## src/rtl/evm_pkg.sv

```systemverilog
// Shared types and constants for the ballot front-end and vote counters.
package evm_pkg;

  localparam int NUM_CANDIDATES     = 4;
  localparam int DEF_HOLD_CYCLES    = 4;
  localparam int DEF_TIMEOUT_CYCLES = 60;

  typedef logic [1:0] candidate_id_t;

  typedef enum logic [2:0] {
    IDLE,
    ARMED,
    HOLD,
    COMMIT,
    LOCKOUT
  } ballot_state_t;

  function automatic logic is_onehot(input logic [NUM_CANDIDATES-1:0] v);
    return (v != '0) && ((v & (v - 1'b1)) == '0);
  endfunction

  function automatic candidate_id_t encode_onehot(input logic [NUM_CANDIDATES-1:0] v);
    candidate_id_t id;
    id = '0;
    for (int i = 0; i < NUM_CANDIDATES; i++) begin
      if (v[i]) id = candidate_id_t'(i);
    end
    return id;
  endfunction

endpackage

```

## src/rtl/ballot_capture_btn_sync.sv

```systemverilog
// Multi-flop synchroniser for the raw candidate buttons; clears to 0 on reset.
module btn_sync #(
  parameter int SYNC_STAGES = 2,
  parameter int WIDTH       = 4
) (
  input  logic             clk,
  input  logic             rst_n,
  input  logic [WIDTH-1:0] din,
  output logic [WIDTH-1:0] dout
);

  logic [WIDTH-1:0] stage [SYNC_STAGES];

  always_ff @(posedge clk or negedge rst_n) begin
    if (!rst_n) begin
      for (int i = 0; i < SYNC_STAGES; i++) stage[i] <= '0;
    end else begin
      stage[0] <= din;
      for (int i = 1; i < SYNC_STAGES; i++) stage[i] <= stage[i-1];
    end
  end

  assign dout = stage[SYNC_STAGES-1];

endmodule

```

## src/rtl/ballot_capture.sv

```systemverilog
// Qualifies a single stable button press per armed session and emits one vote strobe.
// Optional BALLOT_CAPTURE_ACK_EN adds a vote_ready handshake that holds COMMIT.
module ballot_capture
  import evm_pkg::*;
#(
  parameter int HOLD_CYCLES    = DEF_HOLD_CYCLES,
  parameter int TIMEOUT_CYCLES = DEF_TIMEOUT_CYCLES,
  parameter int SYNC_STAGES    = 2
) (
  input  logic                      clk,
  input  logic                      rst_n,
  input  logic                      session_start,
  input  logic [NUM_CANDIDATES-1:0] button,
`ifdef BALLOT_CAPTURE_ACK_EN
  input  logic                      vote_ready,
`endif
  output logic                      armed,
  output logic [NUM_CANDIDATES-1:0] led,
  output logic                      vote_valid,
  output candidate_id_t             vote_id,
  output logic                      multi_press,
  output logic                      timeout
);

  localparam logic [7:0]  HOLD_LIM = 8'(HOLD_CYCLES);
  localparam logic [15:0] TO_LIM   = 16'(TIMEOUT_CYCLES);

  logic [NUM_CANDIDATES-1:0] sb;
  logic [NUM_CANDIDATES-1:0] cand_onehot;
  logic                      sb_onehot;
  logic                      sb_multi;
  logic                      expire;

  ballot_state_t state, state_nxt;
  logic [7:0]    hold_cnt, hold_nxt;
  logic [15:0]   sess_cnt, sess_nxt;
  candidate_id_t cand, cand_nxt;
  logic          multi_nxt, timeout_nxt;

  btn_sync #(
    .SYNC_STAGES (SYNC_STAGES),
    .WIDTH       (NUM_CANDIDATES)
  ) u_sync (
    .clk   (clk),
    .rst_n (rst_n),
    .din   (button),
    .dout  (sb)
  );

  assign sb_onehot   = is_onehot(sb);
  assign sb_multi    = (sb != '0) && !sb_onehot;
  assign cand_onehot = 4'b0001 << cand;
  assign expire      = ((sess_cnt + 16'd1) == TO_LIM);

  always_ff @(posedge clk or negedge rst_n) begin
    if (!rst_n) begin
      state       <= IDLE;
      hold_cnt    <= '0;
      sess_cnt    <= '0;
      cand        <= '0;
      multi_press <= 1'b0;
      timeout     <= 1'b0;
    end else begin
      state       <= state_nxt;
      hold_cnt    <= hold_nxt;
      sess_cnt    <= sess_nxt;
      cand        <= cand_nxt;
      multi_press <= multi_nxt;
      timeout     <= timeout_nxt;
    end
  end

  always_comb begin
    state_nxt   = state;
    hold_nxt    = hold_cnt;
    sess_nxt    = sess_cnt;
    cand_nxt    = cand;
    multi_nxt   = 1'b0;
    timeout_nxt = 1'b0;
    case (state)
      IDLE: begin
        if (session_start) begin
          state_nxt = ARMED;
          sess_nxt  = '0;
          hold_nxt  = '0;
        end
      end
      ARMED: begin
        sess_nxt = sess_cnt + 16'd1;
        if (sb_onehot) begin
          cand_nxt  = encode_onehot(sb);
          hold_nxt  = 8'd1;
          state_nxt = (HOLD_LIM == 8'd1) ? COMMIT : HOLD;
        end else if (sb_multi) begin
          multi_nxt = 1'b1;
        end
      end
      HOLD: begin
        sess_nxt = sess_cnt + 16'd1;
        if (sb == cand_onehot) begin
          hold_nxt = hold_cnt + 8'd1;
          if ((hold_cnt + 8'd1) == HOLD_LIM) state_nxt = COMMIT;
        end else begin
          // Any break in the press, including a multi-press, restarts qualification.
          state_nxt = ARMED;
          hold_nxt  = '0;
          multi_nxt = sb_multi;
        end
      end
      COMMIT: begin
        hold_nxt = '0;
`ifdef BALLOT_CAPTURE_ACK_EN
        if (vote_ready) state_nxt = LOCKOUT;
`else
        state_nxt = LOCKOUT;
`endif
      end
      LOCKOUT: begin
        if (sb == '0) state_nxt = IDLE;
      end
      default: state_nxt = IDLE;
    endcase

    // Expiry yields to a vote committing on the same edge.
    if ((state == ARMED || state == HOLD) && expire && state_nxt != COMMIT) begin
      state_nxt   = IDLE;
      hold_nxt    = '0;
      timeout_nxt = 1'b1;
    end
  end

  assign armed      = (state == ARMED) || (state == HOLD);
  assign vote_valid = (state == COMMIT);
  assign vote_id    = vote_valid ? cand : '0;
  assign led        = (state == HOLD || state == COMMIT || state == LOCKOUT) ? cand_onehot : '0;

endmodule
```

## config.mk

```make
export PLATFORM = ihp-sg13g2
export DESIGN_NAME = ballot_capture
export DESIGN_NICKNAME = d
export VERILOG_FILES = /design/src/rtl/evm_pkg.sv /design/src/rtl/ballot_capture_btn_sync.sv /design/src/rtl/ballot_capture.sv
export SDC_FILE = /design/constraint.sdc
export NUM_CORES = 1
export LEC_CHECK = 0
export ABC_AREA = 0
export BUFFER_PORTS_ARGS = -buffer_cell sg13g2_buf_4
export CORE_MARGIN = 20
export CORE_UTILIZATION = 64
export DETAILED_ROUTE_END_ITERATION = 8
export PLACE_DENSITY_LB_ADDON = 0.3
export SYNTH_ARGS = -nofsm -noshare
export SYNTH_HDL_FRONTEND = slang
export SYNTH_HIERARCHICAL = 1
export SYNTH_SLANG_ARGS = --single-unit
```

## constraint.sdc

```tcl
create_clock -name clk -period 3.9 [get_ports clk]
set_input_delay 0 -clock clk [delete_from_list [all_inputs] [get_ports clk]]
set_output_delay 0 -clock clk [all_outputs]
set_load 0.02 [all_outputs]
```

# After elaboration in Yosys (flattened, before gate mapping)
# Cells that the tools add are included.
[op_classes]
addsub = 3
eq_ne = 11
n_shift = 1
mux = 24
n_bitwise = 1
reduce_logical = 18
[op_table]
columns = ["operator", "n"]
rows = [
  ["$mux 8", 4],
  ["$pmux 16 s2", 1],
  ["$pmux 8 s4", 1],
  ["$mux 3", 6],
  ["$add 16x1->16 const B", 1],
  ["$eq 16x6->1 const B", 1],
  ["$mux 16", 1],
  ["$pmux 3 s5", 1],
  ["$add 8x1->8 const B", 1],
  ["$eq 8x3->1 const B", 1],
  ["$logic_not 4->1", 2],
  ["$eq 3x2->1 const B", 2],
  ["$mux 2", 3],
  ["$ne 3x2->1 const B", 2],
  ["$mux 1", 5],
  ["$reduce_bool 5->1", 1],
  ["$and 4x4->4", 1],
  ["$eq 4x4->1", 1],
  ["$logic_and 1x1->1", 4],
  ["$mux 4", 1],
  ["$reduce_and 2->1", 2],
  ["$reduce_bool 4->1", 1],
  ["$shl 1x2->4 const A", 1],
  ["$sub 4x1->4 const B", 1],
  ["other kinds (11)", 13],
]
[word_totals]
ff_bits = 39
output_inout_bits = 10

# Logic depth before layout (Yosys ltp)
# Gate-level depths: netlist of run 1.
[depth]
ltp_word = 10
depth_mapped = 10

# By module
# The synthesis of run 1 kept the hierarchy.
[by_module_without_submodules]
columns = ["module", "instances", "cells_per_inst", "area_each_um2", "seq_area_each_um2"]
rows = [
  ["ballot_capture", 1, 252, 3536.0, 1518.7],
  ["btn_sync", 1, 12, 420.9, 391.9],
]

# Worst setup path before layout of run 1
# No wires, ideal clock.
[synth_path]
kind = "register to register"
from = "reg sess_cnt[3]"
to = "reg hold_cnt[1]"
arrival_ns = 1.270
setup_slack_ns = 2.500
path_stages_with_launch = 7
n_path_buf = 0
path_cell_list = "dfrbpq_1 > and4_2 > nand4_1 > nor3_2 > a22oi_1 > nor3_2 > o21ai_1"
[synth_between]
elab_chain_cells = 6
word_cells_on_any_way = 9
cone_classes = "1 x add/sub; 3 x eq/ne; 1 x mux; 4 x reduce/logical"
[synth_rtl]
columns = ["element", "line_no", "source"]
rows = [
  ["from (decl)", "ballot_capture.sv:36", "logic [15:0] sess_cnt, sess_nxt;"],
  ["from (signal assigned)", "ballot_capture.sv:66", "sess_cnt <= sess_nxt;"],
  ["$add 16x1->16 (*)", "ballot_capture.sv:53", "assign expire = ((sess_cnt + 16'd1) == TO_LIM);"],
  ["$eq 16x6->1 (*)", "ballot_capture.sv:53", ""],
  ["$logic_and 1x1->1 (*) (2 in a row)", "ballot_capture.sv:125", "if ((state == ARMED || state == HOLD) && expire && state_nxt != COMMIT) begin"],
  ["$ne 3x2->1 (no source line), or another cell as far along", "-", ""],
  ["$reduce_and 3->1 (no source line)", "-", ""],
  ["to (signal assigned)", "ballot_capture.sv:65", "hold_cnt <= hold_nxt;"],
  ["to (decl)", "ballot_capture.sv:35", "logic [7:0] hold_cnt, hold_nxt;"],
]
# Every way passes the cells marked *; elsewhere a longest branch is shown, timed or not.
# A chain may end at the register's enable or synchronous reset.

# Worst setup path in the final report of run 1
[layout_path]
from = "reg u_sync.stage, in the netlist u_sync/dout[2]"
to = "reg hold_cnt[7]"
[layout_between]
elab_chain_cells = 10
word_cells_on_any_way = 20
cone_classes = "1 x add/sub; 4 x eq/ne; 7 x mux; 1 x bitwise; 7 x reduce/logical"
[layout_rtl]
columns = ["element", "line_no", "source"]
rows = [
  ["from (decl)", "ballot_capture_btn_sync.sv:12", "logic [WIDTH-1:0] stage [SYNC_STAGES];"],
  ["$sub 4x1->4", "evm_pkg.sv:19", "return (v != '0) && ((v & (v - 1'b1)) == '0);"],
  ["$and 4x4->4", "evm_pkg.sv:19", ""],
  ["$logic_not 4->1", "evm_pkg.sv:19", ""],
  ["$logic_and 1x1->1", "evm_pkg.sv:19", ""],
  ["$mux 3", "ballot_capture.sv:90", "if (sb_onehot) begin"],
  ["$pmux 3 s5", "ballot_capture.sv:80", "case (state)"],
  ["$ne 3x2->1", "ballot_capture.sv:125", ""],
  ["$logic_and 1x1->1", "ballot_capture.sv:125", ""],
  ["$ne 3x2->1 (no source line), or another cell as far along", "-", ""],
  ["$reduce_and 3->1 (no source line)", "-", ""],
]
# Parallel ways exist; a longest one is shown, timed or not.

==> flow_metrics.env, run 1 <==
export IMPL_yosys_warnings=4
export IMPL_route_detailed_drc=0
export IMPL_numPortBuffers=16
export IMPL_grt_ovfl_total=0
export IMPL_final_util=0.7485
export IMPL_critPathLaunchType="register"
export IMPL_slowest_stage="a221oi_1"
export IMPL_hold_path_class="in -> reg"
export IMPL_slowest_delay_ns=0.44
export IMPL_grt_pass1_vias=1914
export IMPL_internal_power_mw=0.8258
export IMPL_diodes=0
export IMPL_routed_top_layer="Metal4"
export IMPL_synth_top_flop_cell="dfrbpq_1"
export IMPL_drt_first_pass_iters=4
export IMPL_cp_top_family="compound AO/OA/AOI/OAI gates"
export IMPL_vias=1928
export IMPL_synth_fp_nets=271
export IMPL_coreArea_um2=5915
export IMPL_n_tap_cell=0
export IMPL_critical_path_class="reg -> reg"
export IMPL_cts_root_buf="buf_4"
export IMPL_ir_drop_mv=2.321
export IMPL_synth_top_area_cell="dfrbpq_1"
export IMPL_clock_latency_ns=0.23
export IMPL_cts_repair_resize_count=0
export IMPL_leakage_nw=115.4
export IMPL_multi_input_area_um2=1885
export IMPL_final_period_minus_worst_setup_slack_ns=1.695
export IMPL_n_fill_cell=279
export IMPL_p_sw_mw=0.3416
export IMPL_fin_setup_tns_ns=0
export IMPL_ys_types=27
export IMPL_wl_per_cell_um=22.15
export IMPL_cts_buffers=9
export IMPL_grt_max_degree=9
export IMPL_crit_path_start="u_sync/dout[2]"
export IMPL_cellPowerDensity_nw_per_um2=263.7
export IMPL_comb_power_share=0.291
export IMPL_gp_routability_congestion=0.5078
export IMPL_ys_ff_latch=39
export IMPL_pwr_share_seq=0.564
export IMPL_drt_initial_drc_count=85
export IMPL_wl_metal3_um=2841
export IMPL_clockPowerShare=0.145
export IMPL_relSlewSlack=0.8076
export IMPL_ant_nets=0
export IMPL_dieArea_um2=14070
export IMPL_num_rows=20
export IMPL_fin_skew_ns=0.004673
export IMPL_metal4WireLength_um=311
export IMPL_tightest_slew_ns=0.4824
export IMPL_drive_above_1_share=0.09396
export IMPL_finalHoldViolations=0
export IMPL_setup_viol=0
export IMPL_syn_avg_cell_area_um2=14.99
export IMPL_dp_hpwl_um=5069
export IMPL_final_nets=306
export IMPL_reg2reg_from="u_sync/dout[2]"
export IMPL_drv_slew=0
export IMPL_clockBufferDepth=2
export IMPL_yosysTopAreaCellShare=0.4828
export IMPL_yosysSeqAreaShare=0.4828
export IMPL_drv_cap=0
export IMPL_initial_core_util=0.6690
export IMPL_drv_fanout=0
export IMPL_synthMostInstantiatedCell="dfrbpq_1"
export IMPL_netlist_instances=264
export IMPL_die_x_um=118.6
export IMPL_netSwitchingFraction=0.2926
export IMPL_drt_vias_per_instance=6.470
export IMPL_synth_cell_area_um2=3957
export IMPL_seq_area_um2=1911
export IMPL_area_delta_synth_final_pct=11.88
export IMPL_cp_max_fo=8
export IMPL_chipHeight_um=118.6
export IMPL_crit_required_ns=4.00
export IMPL_cts_tree="built"
export IMPL_critPathCaptureType="register"
export IMPL_antenna_found_initial=0
export IMPL_clk_pin_slew_ns=0.04
export IMPL_finalCritPeriodShare=0.4347
export IMPL_run_status="finished, final reports clean"
export IMPL_p_total_mw=1.168
export IMPL_grt_pass1_wl_um=11110
export IMPL_reg2reg_slack_ns=2.20
export IMPL_hp_start="session_start"
export IMPL_cp_cell_sequence="buf_1, nor2_1, a221oi_1, nor2_1, a22oi_1, nor3_2, buf_1, o21ai_1"
export IMPL_wirelength_metal2_um=3447
export IMPL_synth_top_cells_by_area="dfrbpq_1, o21ai_1, a21oi_1"
export IMPL_arrival_ns=1.79
export IMPL_htreeDepth=3
export IMPL_cts_sinks=39
export IMPL_fmax_ghz=0.5898
export IMPL_rsz0062_at_grt="no"
export IMPL_gr_usage_all_layers=0.07058
export IMPL_wl_um=6600
export IMPL_synth_common_cells="dfrbpq_1, o21ai_1, nand2_1"
export IMPL_critPathBufInv=2
export IMPL_ios=17
-- through the flow --
stage                     hold WS (ns)  std cells  setup WS (ns)  area, µm²
after floorplan                0.03223        264          2.500       3957
after global placement         0.09174        283          2.253       4209
after detailed placement       0.09222        283          2.224       4209
after CTS                      0.07182        298          2.202       4427
after global routing           0.07478        298          2.016       4427
final                          0.08114        298          2.205       4427
-- state kept, by name, summed over array words and instances, names as in the netlist --
register	cells
sess_cnt	16
hold_cnt	8
u_sync/dout	4
u_sync/stage	4
state	3
cand	2
multi_press	1
timeout	1
-- power groups by stage --
stage	clock (mW)	sequential (mW)	combinational (mW)
finish	0.169	0.659	0.339
global route	0.189	0.665	0.382
CTS	0.175	0.658	0.338
detailed placement	0	0.665	0.332
global placement	0	0.662	0.328
floorplan	0	0.650	0.238
-- final cells by class --
type | count | share of cell area
flip-flops and latches | 39 | 0.4316
multi-input cells | 200 | 0.4258
repair buffers | 37 | 0.09713
clock buffers | 9 | 0.02951
inverters | 12 | 0.01475
clock inverters | 1 | 0.001230
-- tightest hold or removal path: stages --
cell	delay, ns
buf_4	0.08
a22oi_1	0.08
nor2_1	0.07
nor2_1	0.04
-- final timing paths --
check	endpoint	depth (start not counted)
min in group asynchronous	sess_cnt[1]	2
max in group asynchronous	sess_cnt[14]	4
worst max register to register	hold_cnt[7]	8
worst min register to register	u_sync/dout[1]	0
worst max-delay path	hold_cnt[7]	8
worst min-delay path	sess_cnt[1]	4
-- what timing repair did --
item / CTS / global route
setup buffers: 0 / 0
endpoints found under the hold margin: 7 / 0
hold buffers: 5 / 0
setup endpoints to repair: 0 / 0
-- routing by layer --
layer   global-route usage  up-vias
Metal1                   -     1024
Metal4            0.003082        0
Metal5                   0        -
Metal3              0.1061       51
Metal2              0.1839      853
-- cell usage in the layout (no fill, tap or decap), types with 5 or more instances in the layout --
cell type	synthesis	routed
dfrbpq_1	39	39
or2_1	5	5
dlygate4sd3_1	0	5
nand3_1	5	5
nor4_1	6	6
buf_4	0	25
a22oi_1	7	7
a21oi_1	23	23
inv_1	12	13
nand2b_1	10	10
a21o_1	7	7
o21ai_1	38	38
nor3_1	13	13
nor2b_1	8	8
buf_1	12	16
nor2_1	25	25
nand4_1	5	5
nand2_1	26	26
-- kinds of logic after synthesis --
logic type,share of synthesized area
multiplexers,0.01376
AO/OA/AOI/OAI,0.1888
XOR/XNOR,0.01100
buffers and inverters,0.04081
flip-flops,0.4828
AND/OR/NAND/NOR,0.2627
Note: power is estimated with default switching activity, not from simulation.
==> run 2: changes to the inputs <==
--- a/config.mk
+++ b/config.mk
@@ -8,7 +8,7 @@
 export ABC_AREA = 0
 export BUFFER_PORTS_ARGS = -buffer_cell sg13g2_buf_4
 export CORE_MARGIN = 20
-export CORE_UTILIZATION = 64
+export CORE_UTILIZATION = 59
 export DETAILED_ROUTE_END_ITERATION = 8
 export PLACE_DENSITY_LB_ADDON = 0.3
 export SYNTH_ARGS = -nofsm -noshare
==> constraint.sdc (replaced) <==
create_clock -name clk -period 1.7 [get_ports clk]
set_input_delay 0 -clock clk [delete_from_list [all_inputs] [get_ports clk]]
set_output_delay 0 -clock clk [all_outputs]
set_load 0.02 [all_outputs]
==> run 2 against run 1 <==
Effect of this change:
- total power increased by 130%
- global-route usage is 0.12 points lower
- critical path depth did not move
- cell count increased by 2.0%
- sequential share of layout area down 0.42 points
- wire length rose by 2.6%
- design area increased by 0.98%
- non-clock buffer count up 6
- largest cell class unchanged
==> flow_metrics.env, run 2 (synthesis results as in run 1) <==
export IMPL_ant_nets=0
export IMPL_numPortBuffers=16
export IMPL_place_area_um2=4253
export IMPL_post_place_ws_ns=0.1869
export IMPL_fin_setup_tns_ns=0
export IMPL_fin_skew_ns=0.007540
export IMPL_fmax_ghz=0.6459
export IMPL_ir_drop_mv=5.526
export IMPL_setup_viol=0
export IMPL_cellPowerDensity_nw_per_um2=608.7
export IMPL_layout_setup_ws_ns=0.1518
export IMPL_final_nets=312
export IMPL_layout_common_cells="dfrbpq_1, o21ai_1, nand2_1"
export IMPL_final_common_cell="dfrbpq_1"
export IMPL_r2r_cells=8
export IMPL_leakage_nw=133.8
export IMPL_hold_path_class="in -> reg"
export IMPL_biggestRegsByFlops="sess_cnt x16, hold_cnt x8"
export IMPL_chipHeight_um=121.9
export IMPL_drv_fanout=0
export IMPL_n_fill_cell=284
export IMPL_ios=17
export IMPL_cp_top_family="simple AND/OR/NAND/NOR gates"
export IMPL_n_tap_cell=0
export IMPL_cts_root_buf="buf_4"
export IMPL_slowest_stage="and4_2"
export IMPL_reg2reg_from="sess_cnt[2]"
export IMPL_cp_max_fo=5
export IMPL_netSwitchingFraction=0.2988
export IMPL_critPathBufInv=1
export IMPL_coreArea_um2=6169
export IMPL_ctsHoldBuffers=5
export IMPL_tightest_slew_ns=0.2504
export IMPL_cp_depth=8
export IMPL_crit_required_ns=1.81
export IMPL_vias=1979
export IMPL_finalHoldViolations=0
export IMPL_cts_sinks=39
export IMPL_internal_power_mw=1.908
export IMPL_initial_core_util=0.6415
export IMPL_dp_hpwl_um=4971
export IMPL_reg2reg_slack_ns=0.15
export IMPL_critical_path_class="reg -> reg"
export IMPL_drive_above_1_share=0.09211
export IMPL_wl_um=6774
export IMPL_drv_cap=0
export IMPL_diodes=0
export IMPL_drv_slew=0
export IMPL_comb_power_share=0.296
export IMPL_p_sw_mw=0.8131
export IMPL_gp_routability_congestion=0.4728
export IMPL_path_common_cell="o21ai_1"
export IMPL_clockPowerShare=0.147
export IMPL_htreeDepth=3
export IMPL_rr_endpoint="sess_cnt[14]"
export IMPL_num_rows=20
export IMPL_grt_pass1_wl_um=11510
export IMPL_arrival_ns=1.65
export IMPL_dieArea_um2=14860
export IMPL_critPathCaptureType="register"
export IMPL_slowest_delay_ns=0.24
export IMPL_gr_usage_all_layers=0.06934
export IMPL_drt_initial_drc_count=157
export IMPL_run_status="finished, final reports clean"
export IMPL_largest_register="sess_cnt"
export IMPL_wl_per_cell_um=22.28
export IMPL_crit_path_start="sess_cnt[2]"
export IMPL_drt_first_pass_iters=4
export IMPL_clock_latency_ns=0.23
export IMPL_critPathLaunchType="register"
export IMPL_relSlewSlack=0.9002
export IMPL_clockBufferDepth=2
export IMPL_largest_reg_flops=16
export IMPL_grt_pass1_vias=1999
export IMPL_clk_pin_slew_ns=0.04
export IMPL_final_period_minus_worst_setup_slack_ns=1.548
export IMPL_area_delta_synth_final_pct=12.98
export IMPL_rsz0062_at_grt="no"
export IMPL_cts_buffers=9
export IMPL_route_detailed_drc=0
export IMPL_cts_tree="built"
export IMPL_drt_vias_per_instance=6.510
export IMPL_timing_critical_path_to="sess_cnt[14]"
export IMPL_cts_repair_resize_count=0
export IMPL_grt_ovfl_total=0
export IMPL_die_x_um=121.9
export IMPL_finalCritPeriodShare=0.9107
export IMPL_antenna_found_initial=0
export IMPL_postCtsSetupRepairBufs=0
export IMPL_stdcell_area_um2=4471
export IMPL_grt_max_degree=9
export IMPL_pwr_share_seq=0.557
export IMPL_cp_cell_sequence="and4_2, nand4_1, buf_1, nor3_1, and2_1, a21oi_1, o21ai_1, o21ai_1"
## run 2: cell count changes in the layout (fill, tap and decap cells not counted), sizes merged
cell and change:
buf +6
## run 2: metal layers
metal	track usage	up-vias	wire length, µm
Metal1	-	1033	-
Metal2	0.1770	897	3598
Metal3	0.1075	47	2985
Metal4	0.001301	2	183
Metal5	0	-	5
## run 2: how the worst min path moves through the flow
stage	from	to	slack, ns	depth (start not counted)
2_1_floorplan	button[0]	u_sync/stage[4]	0.03	0
3_3_place_gp	button[2]	u_sync/stage[6]	0.09	1
3_5_place_dp	button[3]	u_sync/stage[7]	0.09	1
4_1_cts	session_start	sess_cnt[1]	0.05	4
5_1_grt	session_start	sess_cnt[1]	0.05	4
6_report	session_start	sess_cnt[1]	0.06	4
## run 2: through the flow
stage,util,total power [mW],hold WS (ns),cells
2_1_floorplan,-,2.038,0.03223,264
3_3_place_gp,0.6894,2.295,0.09170,289
3_5_place_dp,0.6894,2.311,0.09191,289
4_1_cts,0.7247,2.721,0.04895,304
5_1_grt,0.7247,2.875,0.04636,304
6_report,0.7247,2.721,0.06257,304
## run 2: layout make-up
cell class / count / area (µm²) / area share
clock buffer: 9 / 130.6 / 0.02922
clock inverter: 1 / 5.443 / 0.001218
inverter: 12 / 65.32 / 0.01461
multi-input combinational: 200 / 1885 / 0.4217
sequential: 39 / 1911 / 0.4274
timing repair buffer: 43 / 473.6 / 0.1059
## run 2: worst min-delay path, cell delays in order
cell and delay (ns):
buf_4 0.08, a22oi_1 0.07, nor2_1 0.06, nor2_1 0.04
## run 2: power by group through the flow
stage	Sequential, mW	Clock, mW	Combinational, mW
finish	1.52	0.399	0.806
global placement	1.52	0	0.771
global route	1.53	0.447	0.899
detailed placement	1.53	0	0.783
floorplan	1.49	0	0.546
CTS	1.51	0.410	0.798
==> run 3: changes to the inputs <==
--- a/config.mk
+++ b/config.mk
@@ -5,7 +5,7 @@
 export SDC_FILE = /design/constraint.sdc
 export NUM_CORES = 1
 export LEC_CHECK = 0
-export ABC_AREA = 0
+export ABC_AREA = 1
 export BUFFER_PORTS_ARGS = -buffer_cell sg13g2_buf_4
 export CORE_MARGIN = 20
 export CORE_UTILIZATION = 59
==> run 3 against run 2 <==
Effect of this change:
- critical endpoint is now hold_cnt[2]
- non-clock buffer count increased by 6
- highest routed layer is now Metal4
- total power down 8.4%
- sequential share of layout area is 2.0 points higher
- critical path depth grew 10
- register-to-register slack worse by 0.19 ns
- the run now ends with negative setup slack unresolved
==> flow_metrics.env, run 3 <==
export IMPL_grt_pass1_wl_um=9590
export IMPL_ir_drop_mv=3.912
export IMPL_cts_sinks=39
export IMPL_stdcell_count=304
export IMPL_cts_root_buf="buf_4"
export IMPL_synth_top_area_cell="dfrbpq_1"
export IMPL_clk_pin_slew_ns=0.04
export IMPL_vias=1722
export IMPL_crit_required_ns=1.81
export IMPL_n_tap_cell=0
export IMPL_final_period_minus_worst_setup_slack_ns=1.739
export IMPL_ant_nets=0
export IMPL_synthMostInstantiatedCell="nand2_1"
export IMPL_min_to="state[0]"
export IMPL_cts_tree="built"
export IMPL_finalCritPeriodShare=1.023
export IMPL_synth_cell_area_um2=3631
export IMPL_dp_hpwl_um=4338
export IMPL_cts_buffers=9
export IMPL_layout_common_cells="nand2_1, dfrbpq_1, inv_1"
export IMPL_dieArea_um2=14030
export IMPL_critPathLaunchType="register"
export IMPL_finalHoldViolations=0
export IMPL_synth_top_cells_by_area="dfrbpq_1, nand2_1, o21ai_1"
export IMPL_clock_latency_ns=0.22
export IMPL_post_place_ws_ns=-0.05167
export IMPL_netlist_instances=249
export IMPL_die_x_um=118.4
export IMPL_holdWs_ns=0.09649
export IMPL_yosys_warnings=4
export IMPL_ys_types=23
export IMPL_drt_vias_per_instance=5.664
export IMPL_leakage_nw=128.5
export IMPL_fmax_ghz=0.5750
export IMPL_grt_pass1_vias=1766
export IMPL_htreeDepth=3
export IMPL_drt_initial_drc_count=91
export IMPL_final_nets=312
export IMPL_stdcell_area_um2=4275
export IMPL_rr_endpoint="hold_cnt[2]"
export IMPL_synth_common_cells="nand2_1, dfrbpq_1, inv_1"
export IMPL_chipHeight_um=118.4
export IMPL_numPortBuffers=16
export IMPL_synth_fp_nets=256
export IMPL_cellPowerDensity_nw_per_um2=583.3
export IMPL_setup_viol=8
export IMPL_reg2reg_from="sess_cnt[0]"
export IMPL_place_area_um2=4015
export IMPL_biggestRegsByFlops="sess_cnt x16, hold_cnt x8"
export IMPL_n_fill_cell=271
export IMPL_wl_um=5680
export IMPL_route_detailed_drc=0
export IMPL_ys_ff_latch=39
export IMPL_p_sw_mw=0.6658
export IMPL_antenna_found_initial=0
export IMPL_grt_ovfl_total=0
export IMPL_drv_slew=0
export IMPL_slowest_delay_ns=0.19
export IMPL_violations="negative setup slack"
export IMPL_reg2reg_slack_ns=-0.04
export IMPL_relSlewSlack=0.9164
export IMPL_num_rows=20
export IMPL_ios=17
export IMPL_clockPowerShare=0.156
export IMPL_drive_above_1_share=0.1250
export IMPL_drv_cap=0
export IMPL_initial_core_util=0.6138
export IMPL_cp_top_family="simple AND/OR/NAND/NOR gates"
export IMPL_diodes=0
export IMPL_critical_path_class="reg -> reg"
export IMPL_coreArea_um2=5915
export IMPL_run_status="finished with violations"
export IMPL_yosysSeqAreaShare=0.5262
export IMPL_tightest_slew_ns=0.2096
export IMPL_yosysTopAreaCellShare=0.5262
export IMPL_largest_reg_flops=16
export IMPL_dp_cells=286
export IMPL_hold_path_class="in -> reg"
export IMPL_rsz0062_at_grt="yes"
export IMPL_fin_skew_ns=0.004990
export IMPL_arrival_ns=1.85
export IMPL_gp_routability_congestion=0.4832
export IMPL_syn_avg_cell_area_um2=14.58
export IMPL_wl_per_cell_um=18.68
export IMPL_slowest_stage="dfrbpq_1"
export IMPL_internal_power_mw=1.828
export IMPL_fin_setup_tns_ns=-0.2373
export IMPL_cp_cell_sequence="nand3_1, nor3_2, buf_1, nand2_1, nor2_1, nand3_1, nand2_1, nand2_1, nor2_1, nand2_1, nor2_1, nand3_1, nor2b_1, nand3_1, nand2_1, nand2_2, nand2_1, nand2_1"
export IMPL_critPathBufInv=1
export IMPL_gr_usage_all_layers=0.06096
export IMPL_multi_input_area_um2=1519
export IMPL_critPathCaptureType="register"
export IMPL_cp_max_fo=8
export IMPL_final_common_cell="nand2_1"
export IMPL_synth_top_flop_cell="dfrbpq_1"
export IMPL_largest_register="sess_cnt"
export IMPL_pwr_share_seq=0.581
export IMPL_hp_start="session_start"
export IMPL_drt_first_pass_iters=4
export IMPL_seq_area_um2=1911
export IMPL_area_delta_synth_final_pct=17.74
export IMPL_path_common_cell="nand2_1"
export IMPL_layout_setup_ws_ns=-0.03907
export IMPL_drv_fanout=0
export IMPL_grt_max_degree=9
export IMPL_r2r_cells=18
export IMPL_netSwitchingFraction=0.2670
export IMPL_hold_path_depth=4
export IMPL_clockBufferDepth=2
export IMPL_comb_power_share=0.263
## run 3: changes by cell type after synthesis, moves of 7 or more
cell,change
a21oi_1,-17
nand2_1,+36
nand3_1,+8
inv_1,+21
nand2b_1,-7
nor3_1,-7
o21ai_1,-16
buf_1,-8
## run 3: final cells by class
type,count,share of cell area
clock buffer,9,0.03056
clock inverter,1,0.001273
inverter,34,0.04372
multi-input combinational,172,0.3553
sequential,39,0.4469
timing repair buffer,49,0.1222
## run 3: how the worst max path moves through the flow
stage,endpoint,depth (start not counted),startpoint
after floorplan,hold_cnt[2],13,sess_cnt[2]
after global placement,hold_cnt[1],15,sess_cnt[2]
after detailed placement,hold_cnt[2],15,sess_cnt[2]
after CTS,hold_cnt[3],16,sess_cnt[2]
after global routing,hold_cnt[4],15,sess_cnt[0]
final,hold_cnt[2],18,sess_cnt[0]
## run 3: repair_timing
item / CTS / global route
hold endpoints to repair: 8 / 0
gates resized for setup: 1 / 6
setup endpoints to repair: 8 / 11
hold buffers: 5 / 0
pin swaps: 1 / 1
setup buffers: 2 / 1
## run 3: tightest hold or removal path: stages
cell     delay [ns]
buf_4          0.06
a21oi_1        0.06
nand2_1        0.08
nor2b_1        0.08
## run 3: per-stage QoR
step / util / power [mW]
floorplan: - / 1.858
global placement: 0.6788 / 2.090
detailed placement: 0.6788 / 2.104
CTS: 0.7184 / 2.501
global route: 0.7227 / 2.618
finish: 0.7227 / 2.494
## run 3: kinds of logic after synthesis
logic type | after synthesis | share of synthesized area
compound gates | 32 | 0.08294
buf+inv | 38 | 0.05947
flops | 39 | 0.5262
xor+xnor | 9 | 0.03598
simple gates | 131 | 0.2954
## run 3: power groups by stage
stage	logic, mW	clock network [mW]	registers, mW
floorplan	0.391	0	1.47
global placement	0.629	0	1.46
detailed placement	0.640	0	1.46
CTS	0.653	0.399	1.45
global route	0.731	0.430	1.46
finish	0.656	0.388	1.45
## run 3: layer usage
metal   wire length [µm]  global-route usage
Metal2              2968              0.1562
Metal3              2585             0.09547
Metal4               127                   0
Metal5                 0                   0
